===== config.mk =====
export PLATFORM = ihp-sg13g2
export DESIGN_NAME = filt_sinc_sync
export DESIGN_NICKNAME = d
export VERILOG_FILES = /design/src/rtl/filt_sinc_sync.sv
export SDC_FILE = /design/constraint.sdc
export NUM_CORES = 1
export LEC_CHECK = 0
export BUFFER_PORTS_ARGS = -buffer_cell sg13g2_buf_4
export CORE_MARGIN = 24
export CORE_UTILIZATION = 40
export DETAILED_ROUTE_END_ITERATION = 8
export PLACE_DENSITY = 0.58
export RECOVER_POWER = 25
export SKIP_LAST_GASP = 1
export SYNTH_ARGS = -nofsm -noshare
export SYNTH_HDL_FRONTEND = slang
export SYNTH_SLANG_ARGS = --single-unit

===== constraint.sdc =====
create_clock -name SYSCLK -period 7.2 [get_ports SYSCLK]
set_clock_uncertainty 0.1 [all_clocks]
set_input_delay 1.44 -clock SYSCLK [delete_from_list [all_inputs] [get_ports SYSCLK]]
set_output_delay 1.44 -clock SYSCLK [all_outputs]
set_load 0.02 [all_outputs]

===== src/rtl/filt_sinc_sync.sv =====
// filt_sinc_sync -- fully synchronous sigma-delta decimation filter data unit.
//
// The modulator bit stream is sampled on clock-enable strobes generated in
// the SYSCLK domain (synchronised SDCLK edges or an internal divider).
// Strobes drive three integrators. Every OSR strobes a comb stage produces a
// sinc1/sinc2/sinc3/sincfast result, which is arithmetically shifted,
// saturated to OUT_W bits and offered on a valid/ack handshake.
//
// Ports
//   SYSCLK, SYSRSTn       only clock, async active-low reset
//   DSDIN, SDCLK          asynchronous modulator data / clock
//   reg_filtmode[1:0]     00 SDCLK rise, 01 SDCLK fall, 10 divider, 11 off
//   reg_filtdiv[3:0]      divider period = 4*div+4 cycles (mode 10)
//   reg_filtdec[DEC_W-1]  OSR-1
//   reg_filten            enable; low clears and holds the datapath
//   reg_filtst[1:0]       00 sincfast, 01 sinc1, 10 sinc2, 11 sinc3
//   reg_filtsh[4:0]       arithmetic right shift of the result
//   filt_data_ack         consumer took filt_data_out
//   filt_data_out         shifted, saturated result
//   filt_data_valid       result pending
//   filt_data_update      one-cycle pulse per new result
//   filt_overrun          sticky: result overwritten while unacknowledged
module filt_sinc_sync #(
  parameter int ACC_W = 32,
  parameter int OUT_W = 32,
  parameter int DEC_W = 8
) (
  input  logic             SYSCLK,
  input  logic             SYSRSTn,
  input  logic             DSDIN,
  input  logic             SDCLK,
  input  logic [1:0]       reg_filtmode,
  input  logic [3:0]       reg_filtdiv,
  input  logic [DEC_W-1:0] reg_filtdec,
  input  logic             reg_filten,
  input  logic [1:0]       reg_filtst,
  input  logic [4:0]       reg_filtsh,
  input  logic             filt_data_ack,
  output logic [OUT_W-1:0] filt_data_out,
  output logic             filt_data_valid,
  output logic             filt_data_update,
  output logic             filt_overrun
);

  localparam logic [1:0] MODE_RISE = 2'b00;
  localparam logic [1:0] MODE_FALL = 2'b01;
  localparam logic [1:0] MODE_DIV  = 2'b10;

  localparam logic [1:0] ST_FAST = 2'b00;
  localparam logic [1:0] ST_S1   = 2'b01;
  localparam logic [1:0] ST_S2   = 2'b10;

  localparam logic signed [ACC_W-1:0] SMAX = {{(ACC_W-OUT_W+1){1'b0}}, {(OUT_W-1){1'b1}}};
  localparam logic signed [ACC_W-1:0] SMIN = {{(ACC_W-OUT_W+1){1'b1}}, {(OUT_W-1){1'b0}}};

  // ---------------------------------------------------------------------
  // Synchronisers, edge detect, divider
  // ---------------------------------------------------------------------
  logic       dsd_s1_q, dsd_s2_q;
  logic       sdc_s1_q, sdc_s2_q, sdc_prev_q;
  logic [1:0] prime_q;
  logic [5:0] div_cnt_q;
  logic [5:0] div_lim;
  logic       div_wrap;
  logic       stb;

  assign div_lim  = {reg_filtdiv, 2'b11};
  // >= keeps the divider sane if reg_filtdiv shrinks below the count
  assign div_wrap = (div_cnt_q >= div_lim);

  always_ff @(posedge SYSCLK or negedge SYSRSTn) begin
    if (!SYSRSTn) begin
      dsd_s1_q   <= 1'b0;
      dsd_s2_q   <= 1'b0;
      sdc_s1_q   <= 1'b0;
      sdc_s2_q   <= 1'b0;
      sdc_prev_q <= 1'b0;
      prime_q    <= 2'd0;
      div_cnt_q  <= 6'd0;
    end else begin
      dsd_s1_q <= DSDIN;
      dsd_s2_q <= dsd_s1_q;
      sdc_s1_q <= SDCLK;
      sdc_s2_q <= sdc_s1_q;
      if (!reg_filten) begin
        sdc_prev_q <= 1'b0;
        prime_q    <= 2'd0;
      end else begin
        sdc_prev_q <= sdc_s2_q;
        if (prime_q != 2'd3) prime_q <= prime_q + 2'd1;
      end
      if (!reg_filten || reg_filtmode != MODE_DIV) div_cnt_q <= 6'd0;
      else if (div_wrap)                            div_cnt_q <= 6'd0;
      else                                          div_cnt_q <= div_cnt_q + 6'd1;
    end
  end

  // Edges are ignored until the chain has been refilled after reset or
  // enable, so the 0->1 seen while the flops reload is never a strobe.
  always_comb begin
    stb = 1'b0;
    if (reg_filten && prime_q == 2'd3) begin
      case (reg_filtmode)
        MODE_RISE: stb = sdc_s2_q & ~sdc_prev_q;
        MODE_FALL: stb = ~sdc_s2_q & sdc_prev_q;
        default:   stb = 1'b0;
      endcase
    end
    if (reg_filten && reg_filtmode == MODE_DIV) stb = div_wrap;
  end

  // ---------------------------------------------------------------------
  // Integrators, decimation, comb, shift/saturate, handshake
  // ---------------------------------------------------------------------
  logic signed [ACC_W-1:0] cn1_q, cn2_q, cn3_q, cn1_d, cn2_d, cn3_d;
  logic signed [ACC_W-1:0] xdl_q, c1dl_q, c2dl1_q, c2dl2_q;
  logic signed [ACC_W-1:0] xdl_d, c1dl_d, c2dl1_d, c2dl2_d;
  logic [DEC_W-1:0]        dec_cnt_q, dec_cnt_d;
  logic                    comb_stb_q, comb_stb_d;
  logic [2:0]              wu_cnt_q, wu_cnt_d, wu_need;
  logic [OUT_W-1:0]        dout_q, dout_d;
  logic                    valid_q, valid_d, upd_q, upd_d, ovr_q, ovr_d;

  logic signed [ACC_W-1:0] inc, x, c1, c2, c3, fast, res, shv;
  logic [OUT_W-1:0]        sat;
  logic                    dec_wrap, wu_done, accept;

  assign inc      = dsd_s2_q ? ACC_W'(1) : '1;
  // wrapping strobe: the comb fires next cycle with this sample included
  assign dec_wrap = stb && (dec_cnt_q >= reg_filtdec);

  always_comb begin
    case (reg_filtst)
      ST_S1:   x = cn1_q;
      ST_S2,
      ST_FAST: x = cn2_q;
      default: x = cn3_q;
    endcase
  end

  assign c1   = x - xdl_q;
  assign c2   = c1 - c1dl_q;
  assign c3   = c2 - c2dl1_q;
  assign fast = c2 + c2dl2_q;

  always_comb begin
    case (reg_filtst)
      ST_S1:   begin res = c1;   wu_need = 3'd1; end
      ST_S2:   begin res = c2;   wu_need = 3'd2; end
      ST_FAST: begin res = fast; wu_need = 3'd4; end
      default: begin res = c3;   wu_need = 3'd3; end
    endcase
  end

  assign shv = res >>> reg_filtsh;

  always_comb begin
    if (shv > SMAX)      sat = SMAX[OUT_W-1:0];
    else if (shv < SMIN) sat = SMIN[OUT_W-1:0];
    else                 sat = shv[OUT_W-1:0];
  end

  assign wu_done = (wu_cnt_q >= wu_need);
  assign accept  = comb_stb_q && wu_done;

  always_comb begin
    cn1_d      = cn1_q;
    cn2_d      = cn2_q;
    cn3_d      = cn3_q;
    xdl_d      = xdl_q;
    c1dl_d     = c1dl_q;
    c2dl1_d    = c2dl1_q;
    c2dl2_d    = c2dl2_q;
    dec_cnt_d  = dec_cnt_q;
    comb_stb_d = 1'b0;
    wu_cnt_d   = wu_cnt_q;
    dout_d     = dout_q;
    valid_d    = valid_q;
    upd_d      = 1'b0;
    ovr_d      = ovr_q;
    if (!reg_filten) begin
      cn1_d     = '0;
      cn2_d     = '0;
      cn3_d     = '0;
      xdl_d     = '0;
      c1dl_d    = '0;
      c2dl1_d   = '0;
      c2dl2_d   = '0;
      dec_cnt_d = '0;
      wu_cnt_d  = '0;
      dout_d    = '0;
      valid_d   = 1'b0;
      ovr_d     = 1'b0;
    end else begin
      if (stb) begin
        cn1_d     = cn1_q + inc;
        cn2_d     = cn2_q + cn1_q;
        cn3_d     = cn3_q + cn2_q;
        dec_cnt_d = dec_wrap ? '0 : dec_cnt_q + DEC_W'(1);
      end
      comb_stb_d = dec_wrap;
      if (comb_stb_q) begin
        xdl_d   = x;
        c1dl_d  = c1;
        c2dl1_d = c2;
        c2dl2_d = c2dl1_q;
        if (!wu_done) wu_cnt_d = wu_cnt_q + 3'd1;
      end
      if (accept) begin
        dout_d  = sat;
        upd_d   = 1'b1;
        valid_d = 1'b1;
        if (valid_q && !filt_data_ack) ovr_d = 1'b1;
      end else if (valid_q && filt_data_ack) begin
        valid_d = 1'b0;
      end
    end
  end

  always_ff @(posedge SYSCLK or negedge SYSRSTn) begin
    if (!SYSRSTn) begin
      cn1_q      <= '0;
      cn2_q      <= '0;
      cn3_q      <= '0;
      xdl_q      <= '0;
      c1dl_q     <= '0;
      c2dl1_q    <= '0;
      c2dl2_q    <= '0;
      dec_cnt_q  <= '0;
      comb_stb_q <= 1'b0;
      wu_cnt_q   <= '0;
      dout_q     <= '0;
      valid_q    <= 1'b0;
      upd_q      <= 1'b0;
      ovr_q      <= 1'b0;
    end else begin
      cn1_q      <= cn1_d;
      cn2_q      <= cn2_d;
      cn3_q      <= cn3_d;
      xdl_q      <= xdl_d;
      c1dl_q     <= c1dl_d;
      c2dl1_q    <= c2dl1_d;
      c2dl2_q    <= c2dl2_d;
      dec_cnt_q  <= dec_cnt_d;
      comb_stb_q <= comb_stb_d;
      wu_cnt_q   <= wu_cnt_d;
      dout_q     <= dout_d;
      valid_q    <= valid_d;
      upd_q      <= upd_d;
      ovr_q      <= ovr_d;
    end
  end

  assign filt_data_out    = dout_q;
  assign filt_data_valid  = valid_q;
  assign filt_data_update = upd_q;
  assign filt_overrun     = ovr_q;

endmodule

==> out/qor.yml, run 1 <==
routing:
  vias: 28000
  drtIter0Drc: 1318
  top_layer_used: "Metal5"
  firstDrtPassIters: 5
  wl_metal4_um: 2950
  wirelength_metal2_um: 55500
  wl_um: 112000
  avgRoutedWirePerCell_um: 26.2
  antenna_left: 0
  dr_wl_metal3_um: 53400
  drc: 0
  vias_per_cell: 6.55
logic_synthesis:
  synthMuxAreaShare_pct: 3.29
  synth-compound-area-share_pct: 22.4
  synth_warnings: 1
  synth_ff_type: "dfrbpq_1"
  syn_nets: 4305
  ys_types: 39
  ys_top_cells_by_count: "501 x nand2_1, 501 x nor2_1, 440 x o21ai_1, 400 x buf_1, 381 x a21oi_1"
  ys_ff_latch: 284
  avgSynthCellArea_sq_um: 12.1
  synth-xor-area-share_pct: 6.56
  yosys.area.top_type: "dfrbpq_1"
  netlist_area_sq_mm: 0.0520
  synth_cells: 4278
  synth-simple-area-share_pct: 28.9
  synth.top_cell.area_share_pct: 26.8
  yosys-top-cells-area: "dfrbpq_1 27%, o21ai_1 7.7%, nand2_1 7.0%"
  ys_seq_area_share_pct: 26.8
  synth_comb_area_leader: "simple AND/OR/NAND/NOR gates"
placement:
  gp_congestion: 0.484
  hpwl_um: 89600
  pre_cts_ws_ns: -0.204
  io_buffer_count: 61
  dp_cells: 4181
layout:
  seqCellArea_sq_mm: 0.0139
  multi_input_area_sq_mm: 0.0319
  area_delta_synth_final_pct: 2.30
  fin_nets: 4300
  fillers: 8264
  antenna_cells: 0
  post_route_cells_drive_above_1_share_pct: 3.79
  final_cells: 4276
critical_path:
  max_stage_delay_ns: 0.28
  crit_required_ns: 7.27
  worst_setup_path_start_kind: "input pin"
  path_class: "input pin to flip-flop"
  path_max_fanout: 8
  crit_arrival_ns: 6.90
  critPathCaptureType: "flip-flop"
  crit_slowest_cell: "or4_1"
timing:
  grt_setup_unrepaired: "false"
  maxSlewViolCount: 0
  hold_viol_final: 0
  worst_pin_slew_ns: 0.526
  fmax_mhz: 146
  fin_hold_ws_ns: 0.0912
  final.setup.worst_slack_ns: 0.366
  fin_crit_ns: 6.83
  drv_fanout: 0
  maxSlewHeadroom_pct: 79.0
  setup_viol: 0
  fin_crit_sh_pct: 94.9
outcome:
  status: "complete, no violations"
run:
  drv_cap: 0
clocking:
  postCtsHoldBufs: 0
  cts_tree: "built"
  cts_num_sinks: 284
  clockBufferDepth: 3
  cts.root.buffer_cell: "buf_16"
  path_clk_slew_ns: 0.03
  htree_levels: 3
  clk_latency_ns: 0.28
  cts_buffers: 45
die:
  coreArea_sq_mm: 0.128
  die_w_um: 408
  num_tap_cells: 0
  start_util_pct: 40.6
  rows: 94
  ios: 62
  die_h_um: 408
  die_area_sq_mm: 0.167
pwr:
  power_frac_comb_pct: 14.4
  power_w: 0.00429
  powerDensity_mw_per_mm2: 80.8
  p_clk_share_pct: 35.5
  p_sw_share_pct: 21.6
  internal-power_w: 0.00336
  seq_power_share_pct: 50.1
  irDropWorstVdd_v: 0.00159
  p_sw_w: 0.000929
  p_leak_nw: 4860
global_route:
  grt_usage_pct: 8.56
  grt_pass1_vias: 27600
  grt_start_max_net_pins: 9
  grt_pass1_wl_um: 176000
  grt.overflow.total: 0
  grt_antenna_before_repair: 0
min_path:
  hp-class: "flip-flop to flip-flop"
worst max-delay path, delay by kind of cell:
family	cells	cell delay [ns]
mux	2	0.38
buf+inv	7	0.92
xor+xnor	3	0.47
simple gates	12	1.80
compound gates	14	1.89
routing by layer:
metal   GRT usage, %  up-vias
Metal3          15.1      529
Metal2          19.5    12900
Metal5             0        -
Metal1             -    14600
Metal4             0       14
power groups by stage:
stage | sequential, W | clock [W] | combinational (W)
after floorplan | 0.00217 | 0 | 0.000466
after global placement | 0.00217 | 0 | 0.000600
after detailed placement | 0.00217 | 0 | 0.000603
after CTS | 0.00215 | 0.00154 | 0.000605
after global routing | 0.00215 | 0.00160 | 0.000684
final | 0.00215 | 0.00152 | 0.000618
area by class of cell:
type	instances	share of cell area [%]
Clock buffer	49	4.18
Clock inverter	1	0.0205
Timing Repair Buffer	540	7.87
Inverter	173	1.78
Multi-Input combinational cell	3229	60.0
Sequential cell	284	26.2
sequential cells by signal (all words and copies together), names as in the netlist, 2 cells and up:
signal	count
cn1_q	32
dec_cnt_q	8
wu_cnt_q	3
c2dl1_q	32
div_cnt_q	6
c1dl_q	32
cn2_q	32
cn3_q	32
prime_q	2
xdl_q	32
c2dl2_q	32
filt_data_out	32
through the flow:
stage / utilization, % / setup TNS (ns) / area (sq um)
3_3_place_gp: 39.6 / -0.701 / 50700
4_1_cts: 41.4 / 0 / 52900
2_1_floorplan: - / 0 / 52000
3_5_place_dp: 39.6 / -3.46 / 50700
6_report: 41.6 / 0 / 53200
5_1_grt: 41.6 / 0 / 53200
worst paths after layout:
check / from / endpoint / slack [ns] / cells after the start
setup / recovery: reg_filtst[1] / filt_data_out[25] / 0.37 / 38
hold / removal: dsd_s1_q / dsd_s2_q / 0.09 / 0
setup reg to reg: cn3_q[3] / filt_data_out[25] / 1.42 / 37
hold reg to reg: dsd_s1_q / dsd_s2_q / 0.09 / 0
max in group asynchronous: SYSRSTn / c2dl1_q[1] / 4.13 / 7
min in group asynchronous: SYSRSTn / dec_cnt_q[4] / 1.28 / 1
logic make-up after synthesis:
kind of cell	count (synthesis)
and+or+nand+nor	1757
buffers and inverters	765
xor gates and xnor gates	235
DFF	284
AOI/OAI and AO/OA	1146
muxes	91
cells in the final DEF, fill, tap and decap left out, types with 30 or more instances in the layout:
cell and count:
mux2_1 88, buf_2 36, and3_1 37, a21o_1 136, a22oi_1 72, inv_1 170, nor3_1 121, buf_1 478
a21oi_1 375, dfrbpq_1 284, xor2_1 69, nand2_1 500, o21ai_1 440, nor2b_1 47, nand2b_1 63, nand3_1 124
nand4_1 43, and2_1 93, nor2_1 499, or3_1 30, or2_1 61, nor4_1 36, a221oi_1 105, buf_16 49
xnor2_1 166
timing repair:
item / in CTS / in global routing
gates resized for setup: 0 / 26
endpoints found under the setup margin: 0 / 32
setup buffers: 0 / 45
(Power assumes the default switching activity.)
==> run 2: changes to the inputs <==
--- a/config.mk
+++ b/config.mk
@@ -5,11 +5,11 @@
 export SDC_FILE = /design/constraint.sdc
 export NUM_CORES = 1
 export LEC_CHECK = 0
-export BUFFER_PORTS_ARGS = -buffer_cell sg13g2_buf_4
+export BUFFER_PORTS_ARGS = -buffer_cell sg13g2_buf_1
 export CORE_MARGIN = 24
-export CORE_UTILIZATION = 40
+export CORE_UTILIZATION = 35
 export DETAILED_ROUTE_END_ITERATION = 8
-export PLACE_DENSITY = 0.58
+export PLACE_DENSITY = 0.52
 export RECOVER_POWER = 25
 export SKIP_LAST_GASP = 1
 export SYNTH_ARGS = -nofsm -noshare
==> run 2 against run 1 <==
Compared with the run above: non-clock buffer count grew 56; first-iteration DRC count grew 11%; count of clock-buffer cells in the layout is the same; critical endpoint is now filt_data_out[8].
==> out/qor.yml, run 2 (synthesis results as in run 1) <==
outcome:
  status: "complete, no violations"  # unchanged
die:
  num_tap_cells: 0  # unchanged
  die_w_um: 433  # was 408 um
  rows: 101  # was 94
  start_util_pct: 35.4  # was 40.6%
  ios: 62  # unchanged
  coreArea_sq_mm: 0.147  # was 0.128 sq mm
  die_area_sq_mm: 0.188  # was 0.167 sq mm
  die_h_um: 433  # was 408 um
min_path:
  hold_end: "dsd_s2_q"  # unchanged
  hold_depth: 0  # unchanged
  hp-class: "flip-flop to flip-flop"  # unchanged
  hold_start: "dsd_s1_q"  # unchanged
clocking:
  cts_num_sinks: 284  # unchanged
  cts_buffers: 45  # unchanged
  cts_tree: "built"  # unchanged
  cts.root.buffer_cell: "buf_16"  # unchanged
  htree_levels: 3  # unchanged
  path_clk_slew_ns: 0.03  # about the same
  clk_latency_ns: 0.29  # was 0.28 ns
  clockBufferDepth: 3  # unchanged
routing:
  avgRoutedWirePerCell_um: 26.7  # was 26.2 um
  wl_um: 116000  # was 112000 um
  firstDrtPassIters: 5  # unchanged
  drc: 0  # unchanged
  vias_per_cell: 6.51  # was 6.55
  drtIter0Drc: 1463  # was 1318
  antenna_left: 0  # unchanged
  vias: 28200  # was 28000
pwr:
  p_sw_w: 0.000951  # was 0.000929 W
  p_leak_nw: 6020  # was 4860 nW
  power_frac_comb_pct: 14.5  # was 14.4%
  seq_power_share_pct: 49.8  # was 50.1%
  powerDensity_mw_per_mm2: 80.9  # was 80.8 mW/mm^2
  p_sw_share_pct: 22.0  # was 21.6%
  p_clk_share_pct: 35.7  # was 35.5%
  power_w: 0.00432  # was 0.00429 W
  internal-power_w: 0.00336  # about the same
  irDropWorstVdd_v: 0.00373  # was 0.00159 V
layout:
  post-route-util_pct: 36.3  # was 41.6%
  final_cell_mix: "557 x buf_1, 501 x nand2_1, 499 x nor2_1, 440 x o21ai_1, 377 x a21oi_1"  # was 500 x nand2_1, 499 x nor2_1, 478 x buf_1, 440 x o21ai_1, 375 x a21oi_1
  final_common_cell: "buf_1"  # was nand2_1
  post_route_cells_drive_above_1_share_pct: 3.21  # was 3.79%
  antenna_cells: 0  # unchanged
  final_cells: 4332  # was 4276
  area_delta_synth_final_pct: 2.76  # was 2.30%
  fin_nets: 4356  # was 4300
critical_path:
  crit_slowest_cell: "or4_1"  # unchanged
  r2r-start: "cn3_q[5]"  # was cn3_q[3]
  max_stage_delay_ns: 0.25  # was 0.28 ns
  path_class: "input pin to flip-flop"  # unchanged
  r2r_slack_ns: 1.48  # was 1.42 ns
  critPathCaptureType: "flip-flop"  # unchanged
  reg2reg_depth: 39  # was 37
  critPathBufInv: 10  # was 7
  crit_required_ns: 7.27  # about the same
  worst_setup_path_start_kind: "input pin"  # unchanged
  crit_arrival_ns: 6.90  # about the same
  path_max_fanout: 8  # unchanged
  cp_top_family: "compound AO/OA/AOI/OAI gates"  # unchanged
  rr_endpoint: "filt_data_out[8]"  # was filt_data_out[25]
placement:
  dp_cells: 4213  # was 4181
  hpwl_um: 92700  # was 89600 um
  io_buffer_count: 61  # unchanged
  gp_congestion: 0.464  # was 0.484
  pre_cts_ws_ns: -0.168  # was -0.204 ns
timing:
  drv_fanout: 0  # unchanged
  maxSlewHeadroom_pct: 78.2  # was 79.0%
  maxSlewViolCount: 0  # unchanged
  worst_pin_slew_ns: 0.546  # was 0.526 ns
  fmax_mhz: 146  # about the same
  final.setup.worst_slack_ns: 0.371  # was 0.366 ns
  fin_crit_sh_pct: 94.9  # about the same
  fin_hold_ws_ns: 0.0910  # was 0.0912 ns
  fin_crit_ns: 6.83  # about the same
  setup_viol: 0  # unchanged
  hold_viol_final: 0  # unchanged
global_route:
  gr-max-usage-layer: "Metal2"  # unchanged
  grt.overflow.total: 0  # unchanged
  metal3_usage_pct: 13.9  # was 15.1%
  grt_usage_pct: 7.76  # was 8.56%
  grt_start_max_net_pins: 9  # unchanged
  grt_pass1_wl_um: 180000  # was 176000 um
  grtUsagemetal4_pct: 0  # unchanged
  grt_antenna_before_repair: 0  # unchanged
  grt_pass1_vias: 27700  # was 27600
  grt.metal2_usage_pct: 17.4  # was 19.5%
run:
  drv_cap: 0  # unchanged
## run 2: power by group through the flow
stage / clock [W] / combinational [W] / sequential [W]
after CTS: 0.00156 / 0.000609 / 0.00215
after global placement: 0 / 0.000606 / 0.00217
after detailed placement: 0 / 0.000607 / 0.00217
final: 0.00154 / 0.000628 / 0.00215
after floorplan: 0 / 0.000466 / 0.00217
after global routing: 0.00162 / 0.000699 / 0.00215
## run 2: area by class of cell
type                            count  area, sq um
Fill cell                        9804        93600
Multi-Input combinational cell   3229        31900
Sequential cell                   284        13900
Timing Repair Buffer              596         4460
Clock buffer                       49         2220
Inverter                          173          947
Clock inverter                      1         10.9
## run 2: layer usage
metal | share of wire, % | wire length [um]
Metal5 | 0.0078 | 9
Metal2 | 49 | 56600
Metal3 | 49 | 56500
Metal4 | 2.2 | 2600
## run 2: timing repair
item | in CTS | in global routing
resized for setup | 0 | 27
hold buffers | 0 | 0
hold endpoints to repair | 0 | 0
setup buffers | 0 | 69
endpoints found under the setup margin | 0 | 32
## run 2: metrics by stage
stage                     cell area, sq um  TNS (ns)
final                                53400         0
after CTS                            52800         0
after global placement               50500    -0.488
after floorplan                      52000         0
after global routing                 53400    -0.279
after detailed placement             50500     -2.70
## run 2: worst reg2reg max path: cells and delay by family (launching register included)
kind | cells | stage delay [ns]
AOI/OAI and AO/OA | 17 | 2.39
buffers and inverters | 8 | 0.93
muxes | 2 | 0.31
xor gates and xnor gates | 2 | 0.26
and+or+nand+nor | 10 | 1.42
DFF | 1 | 0.21
## run 2: worst max path at each step
| stage | startpoint | cells past startpoint | slack, ns | end |
|---|---|---|---|---|
| floorplan | reg_filtst[1] | 46 | 0.66 | filt_data_out[16] |
| global placement | reg_filtst[1] | 39 | -0.1 | filt_data_out[14] |
| detailed placement | reg_filtst[1] | 37 | -0.17 | filt_data_out[16] |
| CTS | reg_filtst[1] | 39 | 0.18 | filt_data_out[14] |
| global route | reg_filtst[0] | 38 | -0.05 | filt_data_out[8] |
| finish | reg_filtst[0] | 39 | 0.37 | filt_data_out[8] |
==> run 3: changes to the inputs <==
==> constraint.sdc (replaced) <==
create_clock -name SYSCLK -period 7.2 [get_ports SYSCLK]
set_clock_uncertainty 0.1 [all_clocks]
set_input_delay 0.36 -clock SYSCLK [delete_from_list [all_inputs] [get_ports SYSCLK]]
set_output_delay 0.36 -clock SYSCLK [all_outputs]
set_load 0.02 [all_outputs]
==> run 3 against run 2 <==
Compared with the run above: routed wire length decreased by 0.55%; first-iteration DRC count rose by 2.1%; sequential share of layout area grew 0.72 points; utilization down 0.98 points; die area is the same; sequential cell count stayed put; sequential power about the same; register-to-register slack lost 0.77 ns; power down 0.73%; maximum frequency rose by 3.8%; global-route usage hardly changed; critical path type unchanged; critical endpoint is now filt_data_out[0]; largest power group unchanged; highest routed layer unchanged.
==> out/qor.yml, run 3 (synthesis results as in run 1) <==
layout:
  area_delta_synth_final_pct: -0.00355  # was 2.76%
  post_route_cells_drive_above_1_share_pct: 2.12  # was 3.21%
  seqCellArea_sq_mm: 0.0139  # unchanged
  fillers: 9811  # was 9804
  antenna_cells: 0  # unchanged
  final_cell_mix: "501 x nand2_1, 501 x nor2_1, 440 x o21ai_1, 419 x buf_1, 381 x a21oi_1"  # was 557 x buf_1, 501 x nand2_1, 499 x nor2_1, 440 x o21ai_1, 377 x a21oi_1
  multi_input_area_sq_mm: 0.0318  # was 0.0319 sq mm
  fin_nets: 4183  # was 4356
pwr:
  power_w: 0.00429  # was 0.00432 W
  power_frac_comb_pct: 13.8  # was 14.5%
  seq_power_share_pct: 50.1  # was 49.8%
  p_sw_w: 0.000945  # was 0.000951 W
  internal-power_w: 0.00334  # was 0.00336 W
  p_sw_share_pct: 22.0  # about the same
  powerDensity_mw_per_mm2: 82.5  # was 80.9 mW/mm^2
  p_clk_share_pct: 36.1  # was 35.7%
  irDropWorstVdd_v: 0.00286  # was 0.00373 V
  p_leak_nw: 6100  # was 6020 nW
timing:
  final.setup.worst_slack_ns: 0.623  # was 0.371 ns
  tns_ns: 0  # unchanged
  setup_viol: 0  # unchanged
  maxSlewHeadroom_pct: 78.4  # was 78.2%
  fin_crit_ns: 6.58  # was 6.83 ns
  hold_viol_final: 0  # unchanged
  worst_pin_slew_ns: 0.542  # was 0.546 ns
  drv_fanout: 0  # unchanged
  fin_crit_sh_pct: 91.4  # was 94.9%
  maxSlewViolCount: 0  # unchanged
  grt_setup_unrepaired: "false"
  fin_hold_ws_ns: 0.0864  # was 0.0910 ns
  fmax_mhz: 152  # was 146 MHz
critical_path:
  setup.worst_path.start: "reg_filtst[1]"  # was reg_filtst[0]
  worst_setup_path_start_kind: "input pin"  # unchanged
  critPathCaptureType: "flip-flop"  # unchanged
  path_common_cell: "o21ai_1"
  r2r-start: "cn1_q[4]"  # was cn3_q[5]
  crit_required_ns: 7.26  # was 7.27 ns
  crit_arrival_ns: 6.63  # was 6.90 ns
  path_max_fanout: 8  # unchanged
  path_class: "input pin to flip-flop"  # unchanged
  crit_slowest_cell: "nand3_1"  # was or4_1
  max_stage_delay_ns: 0.39  # was 0.25 ns
placement:
  hpwl_um: 91400  # was 92700 um
  pre_cts_ws_ns: 0.293  # was -0.168 ns
  gp_congestion: 0.458  # was 0.464
  io_buffer_count: 61  # unchanged
clocking:
  cts.root.buffer_cell: "buf_16"  # unchanged
  path_clk_slew_ns: 0.03  # about the same
  ctsResizeCount: 0  # unchanged
  clk_latency_ns: 0.29  # about the same
  htree_levels: 3  # unchanged
  clockBufferDepth: 3  # unchanged
  cts_buffers: 45  # unchanged
  cts_num_sinks: 284  # unchanged
  cts_tree: "built"  # unchanged
global_route:
  grt.overflow.total: 0  # unchanged
  grt_start_max_net_pins: 9  # unchanged
  grt_pass1_vias: 27500  # was 27700
  grt_antenna_before_repair: 0  # unchanged
  grt_usage_pct: 7.75  # was 7.76%
  grt_pass1_wl_um: 180000  # about the same
run:
  drv_cap: 0  # unchanged
die:
  die_w_um: 433  # unchanged
  die_h_um: 433  # unchanged
  rows: 101  # unchanged
  die_area_sq_mm: 0.188  # unchanged
  start_util_pct: 35.4  # unchanged
  coreArea_sq_mm: 0.147  # unchanged
  num_tap_cells: 0  # unchanged
  ios: 62  # unchanged
routing:
  wl_um: 115000  # was 116000 um
  antenna_left: 0  # unchanged
  vias_per_cell: 6.62  # was 6.51
  avgRoutedWirePerCell_um: 27.7  # was 26.7 um
  firstDrtPassIters: 5  # unchanged
  drtIter0Drc: 1494  # was 1463
  drc: 0  # unchanged
  vias: 27500  # was 28200
outcome:
  status: "complete, no violations"  # unchanged
min_path:
  hold_start: "dsd_s1_q"  # unchanged
  hp-class: "flip-flop to flip-flop"  # unchanged
run 3: critical path: cells and delay by family:
kind	cells	cell delay, ns
compound gates	19	3.27
buf+inv	5	0.72
xor+xnor	3	0.61
mux	2	0.45
simple gates	7	1.20
run 3: power by group through the flow:
stage	clock network [W]	logic [W]	registers, W
global placement	0	0.000586	0.00217
detailed placement	0	0.000588	0.00217
finish	0.00155	0.000592	0.00215
floorplan	0	0.000466	0.00217
CTS	0.00156	0.000590	0.00215
global route	0.00163	0.000661	0.00215
run 3: what timing repair did:
item / 4_1_cts / 5_1_grt
setup buffers: 0 / 5
endpoints found under the setup margin: 0 / 2
hold endpoints to repair: 2 / 0
hold buffers: 2 / 0
run 3: final timing paths:
| kind | to | slack (ns) | cells after the start |
|---|---|---|---|
| setup / recovery | filt_data_out[0] | 0.62 | 36 |
| hold / removal | dsd_s2_q | 0.09 | 0 |
| setup reg to reg | filt_data_out[0] | 0.71 | 35 |
| hold reg to reg | dsd_s2_q | 0.09 | 0 |
| max in group asynchronous | xdl_q[1] | 5.20 | 7 |
| min in group asynchronous | dec_cnt_q[4] | 0.30 | 1 |
run 3: per-stage QoR:
step	area (sq um)	util, %	cells
2_1_floorplan	52000	-	4278
3_3_place_gp	49700	33.8	4102
3_5_place_dp	49700	33.8	4102
4_1_cts	51900	35.3	4154
5_1_grt	52000	35.4	4159
6_report	52000	35.4	4159
run 3: area by class of cell:
class,count,area share [%]
timing repair buffer,423,5.95
clock inverter,1,0.0209
multi-input combinational,3229,61.2
inverter,173,1.82
clock buffer,49,4.28
sequential,284,26.8
run 3: metal layers:
layer / up-vias / global-route usage, % / part of all wire (%) / routed length (um)
Metal1: 14400 / - / - / -
Metal2: 12800 / 17.7 / 50 / 57500
Metal3: 422 / 13.6 / 48 / 55000
Metal4: 2 / 0.00220 / 2.2 / 2500
Metal5: - / 0 / 0.015 / 17
